`src/rtl/pc_pkg.sv`:
```
// pc_pkg: shared PC sequencer FSM encoding and fall-through increment
package pc_pkg;
  typedef enum logic {RUN = 1'b0, HOLD = 1'b1} state_t;
  localparam int PC_INCR = 4;
endpackage

```
`src/rtl/pc_sequencer_if.sv`:
```
// pc_sequencer_if: control/branch inputs and PC outputs of the PC sequencer
// master drives Stall/Flush/branch controls/SignExtImm/RegTarget and observes CurrentPC/NextPC/Taken/Pending; slave is the sequencer side
interface pc_sequencer_if #(parameter int WIDTH = 64);
  logic Stall, Flush, Branch, BranchNZ, ALUZero, Uncondbranch, RegJump;
  logic [WIDTH-1:0] SignExtImm, RegTarget, CurrentPC, NextPC;
  logic Taken, Pending;
  modport master (
    output Stall, Flush, Branch, BranchNZ, ALUZero, Uncondbranch, RegJump, SignExtImm, RegTarget,
    input  CurrentPC, NextPC, Taken, Pending
  );
  modport slave (
    input  Stall, Flush, Branch, BranchNZ, ALUZero, Uncondbranch, RegJump, SignExtImm, RegTarget,
    output CurrentPC, NextPC, Taken, Pending
  );
endinterface

```
`src/rtl/pc_target_calc.sv`:
```
// pc_target_calc: combinational branch target and fall-through PC
// pc_i current PC, imm_i word offset, reg_target_i BR target, reg_jump_i selects BR; target_o redirect PC, fall_through_o PC+4
module pc_target_calc
  import pc_pkg::*;
#(
  parameter int WIDTH     = 64,
  parameter int IMM_SHIFT = 2
) (
  input  logic [WIDTH-1:0] pc_i,
  input  logic [WIDTH-1:0] imm_i,
  input  logic [WIDTH-1:0] reg_target_i,
  input  logic             reg_jump_i,
  output logic [WIDTH-1:0] target_o,
  output logic [WIDTH-1:0] fall_through_o
);
  always_comb begin
    target_o       = reg_jump_i ? reg_target_i : pc_i + (imm_i << IMM_SHIFT);
    fall_through_o = pc_i + WIDTH'(PC_INCR);
  end
endmodule

```
`src/rtl/pc_sequencer.sv`:
```
// pc_sequencer: program counter with branch redirect, stall-deferred redirect and flush
// CLK rising-edge clock, resetl async active-low reset, bus slave modport carries controls and PC outputs
module pc_sequencer
  import pc_pkg::*;
#(
  parameter int             WIDTH     = 64,
  parameter logic [WIDTH-1:0] RESET_PC  = '0,
  parameter int             IMM_SHIFT = 2
) (
  input logic CLK,
  input logic resetl,
  pc_sequencer_if.slave bus
);
  state_t state_q, state_d;
  logic [WIDTH-1:0] pc_q, pc_d, tgt_q, tgt_d, target, fall_through;
  logic taken;
  pc_target_calc #(.WIDTH(WIDTH), .IMM_SHIFT(IMM_SHIFT)) u_calc (
    .pc_i           (pc_q),
    .imm_i          (bus.SignExtImm),
    .reg_target_i   (bus.RegTarget),
    .reg_jump_i     (bus.RegJump),
    .target_o       (target),
    .fall_through_o (fall_through)
  );
  assign taken = bus.RegJump | bus.Uncondbranch | (bus.Branch & (bus.ALUZero ^ bus.BranchNZ));
  // In HOLD the branch inputs are ignored: the first latched target wins.
  always_comb begin
    state_d = state_q;
    pc_d    = pc_q;
    tgt_d   = tgt_q;
    if (bus.Flush) begin
      state_d = RUN;
      pc_d    = RESET_PC;
    end else if (state_q == HOLD) begin
      state_d = bus.Stall ? HOLD : RUN;
      pc_d    = bus.Stall ? pc_q : tgt_q;
    end else if (!bus.Stall) begin
      pc_d = taken ? target : fall_through;
    end else if (taken) begin
      state_d = HOLD;
      tgt_d   = target;
    end
  end
  always_ff @(posedge CLK or negedge resetl) begin
    if (!resetl) begin
      state_q <= RUN;
      pc_q    <= RESET_PC;
      tgt_q   <= '0;
    end else begin
      state_q <= state_d;
      pc_q    <= pc_d;
      tgt_q   <= tgt_d;
    end
  end
  assign bus.CurrentPC = pc_q;
  assign bus.NextPC    = pc_d;
  assign bus.Taken     = taken;
  assign bus.Pending   = state_q == HOLD;
endmodule
```
`src/flat_wrapper.sv`:
```
// flat-port wrapper written by rule: the top's interface ports become plain ports
module pc_sequencer_flat import pc_pkg::*;
#(
  parameter int             WIDTH     = 64,
  parameter logic [WIDTH-1:0] RESET_PC  = '0,
  parameter int             IMM_SHIFT = 2
)
  (CLK, resetl, bus_Stall, bus_Flush, bus_Branch, bus_BranchNZ, bus_ALUZero, bus_Uncondbranch, bus_RegJump, bus_SignExtImm, bus_RegTarget, bus_CurrentPC, bus_NextPC, bus_Taken, bus_Pending);
  pc_sequencer_if #(.WIDTH(WIDTH)) bus_i ();
  input logic CLK;
  input logic resetl;
  input wire logic [$bits(bus_i.Stall)-1:0] bus_Stall;
  input wire logic [$bits(bus_i.Flush)-1:0] bus_Flush;
  input wire logic [$bits(bus_i.Branch)-1:0] bus_Branch;
  input wire logic [$bits(bus_i.BranchNZ)-1:0] bus_BranchNZ;
  input wire logic [$bits(bus_i.ALUZero)-1:0] bus_ALUZero;
  input wire logic [$bits(bus_i.Uncondbranch)-1:0] bus_Uncondbranch;
  input wire logic [$bits(bus_i.RegJump)-1:0] bus_RegJump;
  input wire logic [$bits(bus_i.SignExtImm)-1:0] bus_SignExtImm;
  input wire logic [$bits(bus_i.RegTarget)-1:0] bus_RegTarget;
  output wire logic [$bits(bus_i.CurrentPC)-1:0] bus_CurrentPC;
  output wire logic [$bits(bus_i.NextPC)-1:0] bus_NextPC;
  output wire logic [$bits(bus_i.Taken)-1:0] bus_Taken;
  output wire logic [$bits(bus_i.Pending)-1:0] bus_Pending;
  assign bus_i.Stall = bus_Stall;
  assign bus_i.Flush = bus_Flush;
  assign bus_i.Branch = bus_Branch;
  assign bus_i.BranchNZ = bus_BranchNZ;
  assign bus_i.ALUZero = bus_ALUZero;
  assign bus_i.Uncondbranch = bus_Uncondbranch;
  assign bus_i.RegJump = bus_RegJump;
  assign bus_i.SignExtImm = bus_SignExtImm;
  assign bus_i.RegTarget = bus_RegTarget;
  assign bus_CurrentPC = bus_i.CurrentPC;
  assign bus_NextPC = bus_i.NextPC;
  assign bus_Taken = bus_i.Taken;
  assign bus_Pending = bus_i.Pending;
  pc_sequencer #(.WIDTH(WIDTH), .RESET_PC(RESET_PC), .IMM_SHIFT(IMM_SHIFT)) u_core (.CLK(CLK), .resetl(resetl), .bus(bus_i));
endmodule
```
`config.mk`:
```
export PLATFORM = ihp-sg13g2
export DESIGN_NAME = pc_sequencer_flat
export DESIGN_NICKNAME = d
export VERILOG_FILES = /design/src/rtl/pc_pkg.sv /design/src/rtl/pc_sequencer_if.sv /design/src/rtl/pc_target_calc.sv /design/src/rtl/pc_sequencer.sv /design/src/flat_wrapper.sv
export SDC_FILE = /design/constraint.sdc
export NUM_CORES = 1
export LEC_CHECK = 0
export BUFFER_PORTS_ARGS = -buffer_cell sg13g2_buf_2
export CAP_MARGIN = 20
export CORE_MARGIN = 20
export CORE_UTILIZATION = 55
export DETAILED_ROUTE_END_ITERATION = 8
export MAX_ROUTING_LAYER = Metal4
export PLACE_DENSITY = 0.87
export SLEW_MARGIN = 20
export SYNTH_ARGS = -nofsm -noshare
export SYNTH_HDL_FRONTEND = slang
export SYNTH_SLANG_ARGS = --single-unit
```
`constraint.sdc`:
```
create_clock -name CLK -period 3.2 [get_ports CLK]
set_input_delay 0.16 -clock CLK [delete_from_list [all_inputs] [get_ports CLK]]
set_output_delay 0.16 -clock CLK [all_outputs]
set_load 0.01 [all_outputs]
```
==> results of run 1 <==
-- power groups by stage --
| stage | registers (uW) | clock network, uW | logic, uW |
|---|---|---|---|
| 3_3_place_gp | 2680 | 0 | 1340 |
| 3_5_place_dp | 2690 | 0 | 1400 |
| 4_1_cts | 2680 | 2130 | 1420 |
| 5_1_grt | 2710 | 2220 | 1610 |
| 6_report | 2690 | 2140 | 1490 |
| 2_1_floorplan | 2640 | 0 | 981 |
-- state kept, by name (all words and copies together), names as in the netlist --
name and count:
u_core.bus.Pending 1, u_core.bus.CurrentPC 64, u_core.tgt_q 64
-- final timing paths --
check,start,to,slack (ns),cells after the start
max,u_core.bus.CurrentPC[20],bus_NextPC[58],0.06,17
min,bus_RegTarget[48],u_core.tgt_q[48],0.03,3
max reg2reg,u_core.bus.CurrentPC[20],u_core.bus.CurrentPC[62],0.53,15
min reg2reg,u_core.tgt_q[55],u_core.tgt_q[55],0.28,2
max in group asynchronous,resetl,u_core.bus.CurrentPC[0],2.16,5
min in group asynchronous,resetl,u_core.tgt_q[39],0.06,1
-- tightest hold or removal path, cell delays in order --
cell and delay [ns]:
buf_2 0.07, a21oi_1 0.08, a22oi_1 0.05
-- layout make-up --
cell class	count	area share, %
multi-input combinational	1406	53.8
timing repair buffer	511	15.9
inverter	71	1.43
clock buffer	49	5.55
clock inverter	1	0.0201
sequential	129	23.4
-- kinds of logic (layout without fill, tap and decap cells) --
| group | count (synthesis) | count (layout) |
|---|---|---|
| flip-flops | 129 | 129 |
| AND/OR/NAND/NOR | 659 | 659 |
| buffers and inverters | 311 | 632 |
| multiplexers | 45 | 45 |
| XOR/XNOR | 181 | 181 |
| AO/OA/AOI/OAI | 521 | 521 |
-- through the flow --
stage	power, uW	util, %
2_1_floorplan	3620	-
3_3_place_gp	4020	60.6
3_5_place_dp	4090	60.6
4_1_cts	6230	64.8
5_1_grt	6530	66.1
6_report	6320	66.1
-- cell usage in the layout (no fill, tap or decap), drive strengths merged --
cell,synthesis,routed
nand3,49,49
inv,71,72
dfrbpq,129,129
mux2,45,45
nand3b,9,9
xnor2,107,107
or3,13,13
and2,32,32
xor2,74,74
and3,25,25
nand2b,24,24
o21ai,213,213
nor2,165,165
or2,38,38
a22oi,43,43
a21o,41,41
nand4,24,24
nor3,47,47
and4,11,11
nor4,17,17
or4,5,5
nand2,178,178
a21oi,174,174
a221oi,50,50
nor2b,22,22
buf,240,557
dlygate4sd3,0,3
-- timing repair --
action,4_1_cts,5_1_grt
endpoints found under the hold margin,3,0
pin swaps,13,38
hold buffers,3,0
setup endpoints to repair,19,39
setup buffers,14,47
resized for setup,9,36
-- per-layer routing --
metal   routed length, um  part of all wire (%)  GRT usage [%]
Metal5                  0                     0              -
Metal4               6150                   9.1           1.61
Metal3              29300                    43           22.2
Metal2              32300                    48           35.1
==> key figures, run 1 <==
Run status
  – Outcome: finished, violations left
  – Failing checks: fanout limit

Timing
  – Worst-margin pin slew: ~0.55 ns
  – TNS Setup: 0 ns
  – Unrepaired setup endpoints after global routing: true
  – Fmax achieved: approximately 320 MHz
  – Min Hold Slack: 0.0260 ns
  – Clock skew: 0.0101 ns
  – Tmin final: 3.14 ns
  – Max_slew headroom: 77.9%
  – Final hold vios: 0
  – Final number of setup-violating endpoints: 0
  – Final period util: a little over nine tenths
  – Max-fanout violation count: 1
  – Fin worst setup slack: slightly above 0.06 ns
  – Slew Viols, Final: 0

Floorplan
  – Boundary pin count: 267
  – Die area: ~60000 um^2
  – Initial core utilization: a little under three fifths
  – Die W: 245 um
  – Die Y: between 200 and 250 um
  – # rows: between 50 and 60
  – # Taps: 0
  – Core Region: around 40000 um^2

Finish
  – Fillers: about 2100
  – Share of cells above drive strength 1: 17.5%
  – Multi-input gate area: about 15000 um^2
  – Area Growth Syn to Fin: 17.5%
  – Antenna diodes: 0
  – Design area: around 27000 um^2
  – Register Area: 6330 um^2
  – Fin cells: ~2200
  – Net count, final: 2305

Flow run
  – Max-Cap Viols: 0

Synth
  – Commonest cells post-synth: o21ai_1, buf_1, nand2_1
  – Largest family of logic cells by synthesized area: simple AND/OR/NAND/NOR gates
  – Area leader, netlist: dfrbpq_1
  – Yosys warns: 1
  – Syn Std Cell Area: between 20000 and 25000 um^2
  – XOR/XNOR Fraction of Synth Area: a little under an eighth
  – Register area share after synthesis: 27.4%
  – Mux contribution to synthesized area: 3.54%
  – Compound-gate portion of the synthesized area: a little under a quarter
  – Post-synthesis instance total: 1846
  – Synthesized flop and latch total: 129
  – Most common cell in the netlist: o21ai_1
  – Post-synthesis net count: a little under 2000
  – Yosys top cell area share: ~27%
  – Ys flop type: dfrbpq_1
  – Simple-gate share of the synthesized area: 24.8%
  – Synth Area per Inst: approximately 12 um^2
  – Dominant cells by area after synthesis: dfrbpq_1, o21ai_1, a21oi_1
  – Synth cell types: 32

Worst setup path
  – Kind of critical path: reg -> out
  – Max stage delay on crit path: 0.26 ns
  – Worst EP arrival: between 2 and 3 ns
  – Critical-path maximum fanout: 7
  – Crit path top cell by count: buf_2
  – Crit. End Element: output port
  – CP max stage cell: or4_1
  – Worst Path Required: approximately 3.0 ns
  – CP Launch Type: flip-flop
  – WP buf/inv: 4
  – CP Cell Sequence: nand4_1 > or2_1 > or4_1 > nor4_2 > buf_2 > and4_2 > and3_2 > and3_2 > buf_2 > buf_8 > nand3_1 > xnor2_1 > nor2_1 > a21oi_1 > or2_1 > a221oi_1 > buf_2
  – Crit path max-delay family: simple AND/OR/NAND/NOR gates

Clock tree
  – Root buffer cell: buf_8
  – CTS Sinks: between 100 and 150
  – Clock tree from TritonCTS: built
  – CTS H-tree lvls: 5
  – Clock insertion delay at the later pin of the skew report: ~0.37 ns
  – Clock buffer depth: 3
  – Worst-path clk slew: 0.03 ns
  – Cts bufs inserted: 49

GRT
  – Initial antenna violation count: 0
  – Vias in the first global route: around 14000
  – GRT Residual Overflow: 0
  – First-pass GRT wire length: about 99000 um
  – Largest net degree at the start of global routing: 17
  – GRT Util Overall: between 10% and 20%

Min path
  – Worst Hold Class: in -> reg

Route
  – Antenna Nets Post-Route: 0
  – TritonRoute pass-1 iters: 5
  – Mean routed wirelength per cell: around 31 um
  – WL final: 67700 um
  – Routed vias: ~15000
  – DR vias/cell: between 6 and 7
  – Violation count after the first detailed-routing iteration: roughly 1600
  – Remaining DRCs: 0

Pwr
  – Logic pwr share: about a quarter
  – Pwr/cell area: 233 nW/um^2
  – IR drop worst, VDD: roughly 0.0067 V
  – Clock share of power: 33.9%
  – Net Sw Frac: roughly a quarter
  – Int Power: 4640 uW
  – Leakage: 1.04 uW
  – Net Sw Power: approximately 1700 uW
  – Sequential share of power: between 40 and 50%

Placement
  – Place WS: 0.182 ns
  – Cell Count Post-Placement: 2054
  – Dpl hpwl: around 53000 um
  – Port Buffers: about 260
  – Dpl cell area: approximately 25000 um^2
  – Placer Congestion: roughly 0.70
(Power assumes the default switching activity.)
==> run 2: changes to the inputs <==
--- a/config.mk
+++ b/config.mk
@@ -10,7 +10,6 @@
 export CORE_MARGIN = 20
 export CORE_UTILIZATION = 55
 export DETAILED_ROUTE_END_ITERATION = 8
-export MAX_ROUTING_LAYER = Metal4
 export PLACE_DENSITY = 0.87
 export SLEW_MARGIN = 20
 export SYNTH_ARGS = -nofsm -noshare
==> key figures, run 2 (same netlist as run 1, synthesis figures left out) <==
Run status
  – Outcome: finished, violations left
  – Failing checks: fanout limit

Clock tree
  – Clock tree from TritonCTS: built
  – Clock insertion delay at the later pin of the skew report: 0.37 ns (about the same)
  – Cts bufs inserted: 49 (unchanged)
  – CTS Sinks: 129 (unchanged)
  – Root buffer cell: buf_8
  – Clock buffer depth: 3 (unchanged)
  – Worst-path clk slew: 0.03 ns (about the same)
  – CTS H-tree lvls: 5 (unchanged)

Route
  – Routed vias: 14900 (-0.57%)
  – Max Used Layer: Metal5
  – Violation count after the first detailed-routing iteration: 1634 (+0.43%)
  – Mean routed wirelength per cell: 31.2 um (-0.13%)
  – WL final: 67700 um (about the same)
  – TritonRoute pass-1 iters: 5 (unchanged)
  – DR vias/cell: 6.89 (-0.62%)
  – WL Metal2: 31400 um (-2.6%)
  – Remaining DRCs: 0 (unchanged)
  – WL Metal4: 6930 um (+13%)
  – Antenna Nets Post-Route: 0 (unchanged)
  – Metal3 wire length: 29000 um (-1.0%)

Timing
  – Min Hold Slack: 0.0292 ns (+0.00320 ns)
  – Worst-margin pin slew: 0.476 ns (-0.0791 ns)
  – Max_slew headroom: 81.0% (+3.2 points)
  – Unrepaired setup endpoints after global routing: true
  – Max-fanout violation count: 1 (unchanged)
  – Final hold vios: 0 (unchanged)
  – Tmin final: 3.20 ns (+0.0572 ns)
  – TNS Setup: 0 ns (unchanged)
  – Final period util: 99.9% (+1.8 points)
  – Clock skew: 0.0100 ns (-0.0000532 ns)
  – Fmax achieved: 313 MHz (-1.8%)
  – Slew Viols, Final: 0 (unchanged)
  – Final number of setup-violating endpoints: 0 (unchanged)

Min path
  – Worst Hold Class: in -> reg

Floorplan
  – Die W: 245 um (unchanged)
  – # rows: 53 (unchanged)
  – Boundary pin count: 267 (unchanged)
  – Die Y: 245 um (unchanged)
  – Core Region: 41000 um^2 (unchanged)
  – # Taps: 0 (unchanged)
  – Die area: 59900 um^2 (unchanged)
  – Initial core utilization: 56.3% (unchanged)

GRT
  – GRT Residual Overflow: 0 (unchanged)
  – Largest net degree at the start of global routing: 17 (unchanged)
  – First-pass GRT wire length: 99200 um (-0.25%)
  – Vias in the first global route: 13900 (-0.61%)
  – Initial antenna violation count: 0 (unchanged)
  – GRT Util Overall: 14.4% (-5.5 points)

Pwr
  – IR drop worst, VDD: 0.00668 V (-0.67%)
  – Pwr/cell area: 233 nW/um^2 (about the same)
  – Leakage: 1.04 uW (about the same)

Placement
  – Placer Congestion: 0.562 (-20%)
  – Cell Count Post-Placement: 2054 (unchanged)
  – Dpl hpwl: 53000 um (unchanged)
  – Port Buffers: 264 (unchanged)

Finish
  – Register Area: 6330 um^2 (unchanged)
  – Area Growth Syn to Fin: 17.4% (about the same)
  – Net count, final: 2306 (+0.043%)
  – Fillers: 2090 (+0.24%)
  – Most frequent cells in the layout: buf_2, buf_1, o21ai_1
  – Antenna diodes: 0 (unchanged)
  – Multi-input gate area: 14500 um^2 (-0.24%)
  – Fin cells: 2168 (+0.046%)
  – Most common cell after layout, fill and taps aside: buf_2
  – Share of cells above drive strength 1: 17.2% (-0.28 points)

Worst setup path
  – R2r setup slk: 0.50 ns (-0.03 ns)
  – CP Launch Type: flip-flop
  – Critical-path maximum fanout: 7 (unchanged)
  – Worst EP arrival: 3.04 ns (+0.06 ns)
  – Crit. End Element: output port
  – Kind of critical path: reg -> out
  – Worst Path Required: 3.04 ns (about the same)

Flow run
  – Max-Cap Viols: 0 (unchanged)
## run 2: cell types whose count changed in the layout (fill, tap and decap cells not counted), sizes merged
cell / before / now
buf: 557 / 558
## run 2: area by class of cell
type                            instances  area share, %
Clock inverter                          1         0.0201
Inverter                               71           1.43
Clock buffer                           49           5.56
Timing Repair Buffer                  512           15.9
Multi-Input combinational cell       1406           53.7
Sequential cell                       129           23.4
## run 2: critical path, cell delays in order, from the launching register on
cell	delay [ns]
dfrbpq_1	0.21
buf_1	0.15
nor3_1	0.14
nand2b_1	0.11
a221oi_1	0.07
buf_2	0.12
nor4_1	0.28
nor4_2	0.15
nor4_2	0.23
a21oi_1	0.19
a221oi_1	0.25
nor3_2	0.12
a21oi_1	0.12
a21o_1	0.13
nand4_1	0.12
a21o_1	0.18
buf_2	0.09
## run 2: power by group
| group | total, uW | switching [uW] | internal, uW |
|---|---|---|---|
| Sequential | 2680 | 137 | 2550 |
| Clock | 2140 | 659 | 1480 |
| Combinational | 1480 | 871 | 611 |
## run 2: repair_timing
item | CTS | global route
pin swaps | 13 | 41
endpoints found under the setup margin | 19 | 39
gates resized for setup | 9 | 33
setup buffers | 14 | 48
hold buffers | 3 | 0
hold endpoints to repair | 3 | 0
## run 2: final timing paths
path | cells past startpoint | start | end
min | 3 | bus_RegTarget[48] | u_core.tgt_q[48]
min reg2reg | 2 | u_core.tgt_q[55] | u_core.tgt_q[55]
max reg2reg | 15 | u_core.bus.CurrentPC[25] | u_core.bus.CurrentPC[63]
min in group asynchronous | 1 | resetl | u_core.tgt_q[39]
max in group asynchronous | 5 | resetl | u_core.bus.CurrentPC[0]
max | 16 | u_core.bus.CurrentPC[25] | bus_NextPC[63]
## run 2: stage by stage
stage               area (um^2)  total power, uW  setup slack [ns]  utilization [%]
global route              27100             6530            -0.182             66.1
detailed placement        24800             4090             0.182             60.6
finish                    27100             6310           0.00365             66.1
CTS                       26600             6230          -0.00247             64.8
global placement          24800             4020             0.272             60.6
floorplan                 23100             3620             0.286                -
## run 2: per-layer routing
metal,global-route usage (%),up-vias
Metal5,0.129,-
Metal4,1.49,33
Metal3,22.1,1025
Metal2,35.2,6863
Metal1,-,7014
==> run 3: changes to the inputs <==
==> constraint.sdc (replaced) <==
create_clock -name CLK -period 3.2 [get_ports CLK]
set_input_delay 0.16 -clock CLK [delete_from_list [all_inputs] [get_ports CLK]]
set_output_delay 0.16 -clock CLK [all_outputs]
set_load 0.005 [all_outputs]
==> key figures, run 3 (same netlist as run 1, synthesis figures left out) <==
Finish
  – Area Growth Syn to Fin: 16.8%
  – Most common cell after layout, fill and taps aside: buf_2
  – Net count, final: 2287 (-0.82%)
  – Antenna diodes: 0 (unchanged)
  – Most frequent cells in the layout: buf_2, o21ai_1, buf_1
  – Post-Route Utilization: 65.7% (-0.32 points)
  – Fillers: 2102 (+0.57%)
  – Share of cells above drive strength 1: 17.4% (+0.25 points)
  – Design area: 26900 um^2 (-0.49%)

Run status
  – Failing checks: fanout limit
  – Outcome: finished, violations left

Clock tree
  – Clock insertion delay at the later pin of the skew report: 0.37 ns (about the same)
  – Cts bufs inserted: 49 (unchanged)
  – CTS H-tree lvls: 5 (unchanged)
  – Clock tree from TritonCTS: built
  – Worst-path clk slew: 0.03 ns (about the same)
  – Clock buffer depth: 3 (unchanged)
  – CTS Sinks: 129 (unchanged)
  – Root buffer cell: buf_8

GRT
  – GRT Util Overall: 14.2% (-0.20 points)
  – Largest net degree at the start of global routing: 17 (unchanged)
  – First-pass GRT wire length: 97700 um (-1.5%)
  – Initial antenna violation count: 0 (unchanged)
  – Vias in the first global route: 13800 (-0.50%)
  – GRT Residual Overflow: 0 (unchanged)

Floorplan
  – Die Y: 245 um (unchanged)
  – Initial core utilization: 56.3% (unchanged)
  – Die area: 59900 um^2 (unchanged)
  – # Taps: 0 (unchanged)
  – Core Region: 41000 um^2 (unchanged)
  – Die W: 245 um (unchanged)
  – # rows: 53 (unchanged)
  – Boundary pin count: 267 (unchanged)

Timing
  – Final number of setup-violating endpoints: 0 (unchanged)
  – Clock skew: 0.0115 ns (+0.00152 ns)
  – Max_slew headroom: 79.3% (-1.7 points)
  – Unrepaired setup endpoints after global routing: true
  – Worst-margin pin slew: 0.520 ns (+0.0437 ns)
  – Final hold vios: 0 (unchanged)
  – Slew Viols, Final: 0 (unchanged)
  – Min Hold Slack: 0.0264 ns (-0.00280 ns)
  – Final period util: 98.5% (-1.3 points)
  – Fmax achieved: 317 MHz (+1.4%)
  – Tmin final: 3.15 ns (-0.0428 ns)
  – Max-fanout violation count: 1 (unchanged)

Route
  – WL final: 66700 um (-1.4%)
  – Antenna Nets Post-Route: 0 (unchanged)
  – DR vias/cell: 6.92 (+0.42%)
  – TritonRoute pass-1 iters: 6 (+1)
  – Remaining DRCs: 0 (unchanged)
  – Routed vias: 14900 (-0.46%)
  – Violation count after the first detailed-routing iteration: 1577 (-3.5%)
  – Mean routed wirelength per cell: 31.0 um (-0.55%)

Placement
  – Dpl hpwl: 52400 um (-1.2%)
  – Placer Congestion: 0.556 (-1.0%)
  – Port Buffers: 264 (unchanged)
  – Dpl cell area: 24800 um^2 (about the same)

Worst setup path
  – R2r setup slk: 0.54 ns (+0.04 ns)
  – Crit. End Element: output port
  – Worst Path Required: 3.04 ns (about the same)
  – Reg2reg start: u_core.bus.CurrentPC[20]
  – CP Launch Type: flip-flop
  – CP Launch Point: u_core.bus.CurrentPC[20]
  – Critical-path maximum fanout: 7 (unchanged)
  – R2R depth: 15 (unchanged)
  – Reg2Reg Capture Point: u_core.bus.CurrentPC[63]
  – Worst EP arrival: 2.99 ns (-0.05 ns)
  – Kind of critical path: reg -> out

Min path
  – Worst Hold Class: in -> async

Pwr
  – Final Total Pwr: 6270 uW (-0.63%)
  – Leakage: 1.05 uW (+1.3%)
  – Pwr/cell area: 233 nW/um^2 (-0.15%)
  – IR drop worst, VDD: 0.00638 V (-4.4%)

Flow run
  – Max-Cap Viols: 0 (unchanged)
run 3: changes by cell type in the layout (fill, tap and decap cells not counted), moves of 2 or more:
cell	change
dfrbpq_2	+2
buf_1	-19
nor3_1	-2
dfrbpq_1	-2
nor3_2	+2
run 3: critical path, cell delays in order, from the launching register on:
cell and delay (ns):
dfrbpq_2 0.24, buf_2 0.14, xor2_1 0.22, nand3_1 0.19
buf_1 0.12, nor3_2 0.17, and4_1 0.19, a22oi_1 0.10
buf_8 0.12, a21oi_1 0.15, a221oi_1 0.14, nor3_2 0.19
and3_1 0.16, a21o_1 0.08, nand4_1 0.13, a21o_1 0.19
buf_2 0.09
run 3: worst max-delay path by stage:
| stage | endpoint | slack (ns) | cells after the start |
|---|---|---|---|
| 2_1_floorplan | bus_NextPC[63] | 0.33 | 20 |
| 3_3_place_gp | bus_NextPC[63] | 0.27 | 14 |
| 3_5_place_dp | bus_NextPC[63] | 0.17 | 14 |
| 4_1_cts | bus_NextPC[63] | 0.01 | 14 |
| 5_1_grt | bus_NextPC[63] | -0.10 | 16 |
| 6_report | bus_NextPC[63] | 0.05 | 16 |
run 3: layer usage:
metal | track usage (%) | wire (um)
Metal2 | 34.6 | 31100
Metal3 | 22.0 | 29000
Metal4 | 1.46 | 6420
Metal5 | 0.0411 | 156
run 3: where the power goes:
group	internal, uW	switching [uW]
Sequential	2550	139
Clock	1480	655
Combinational	607	836
Total	4640	1630
run 3: final cells by class:
| cell class | instances | area (um^2) | share of cell area, % |
|---|---|---|---|
| Inverter | 71 | 386 | 1.44 |
| Clock inverter | 1 | 5.44 | 0.0202 |
| Sequential cell | 129 | 6330 | 23.5 |
| Multi-Input combinational cell | 1406 | 14500 | 54.0 |
| Clock buffer | 49 | 1500 | 5.59 |
| Timing Repair Buffer | 493 | 4160 | 15.5 |
run 3: timing repair:
| action | CTS | global route |
|---|---|---|
| setup endpoints to repair | 18 | 37 |
| endpoints found under the hold margin | 3 | 1 |
| resized for setup | 11 | 25 |
| hold buffers | 3 | 1 |
| cloned | 0 | 0 |
| pin swaps | 9 | 30 |
| setup buffers | 11 | 28 |
run 3: stage by stage:
step	TNS [ns]	instances	worst slack, ns
after floorplan	0	1846	0.327
after global placement	0	2056	0.275
after detailed placement	0	2056	0.172
after CTS	0	2120	0.0110
after global routing	-0.344	2149	-0.101
final	0	2149	0.0465
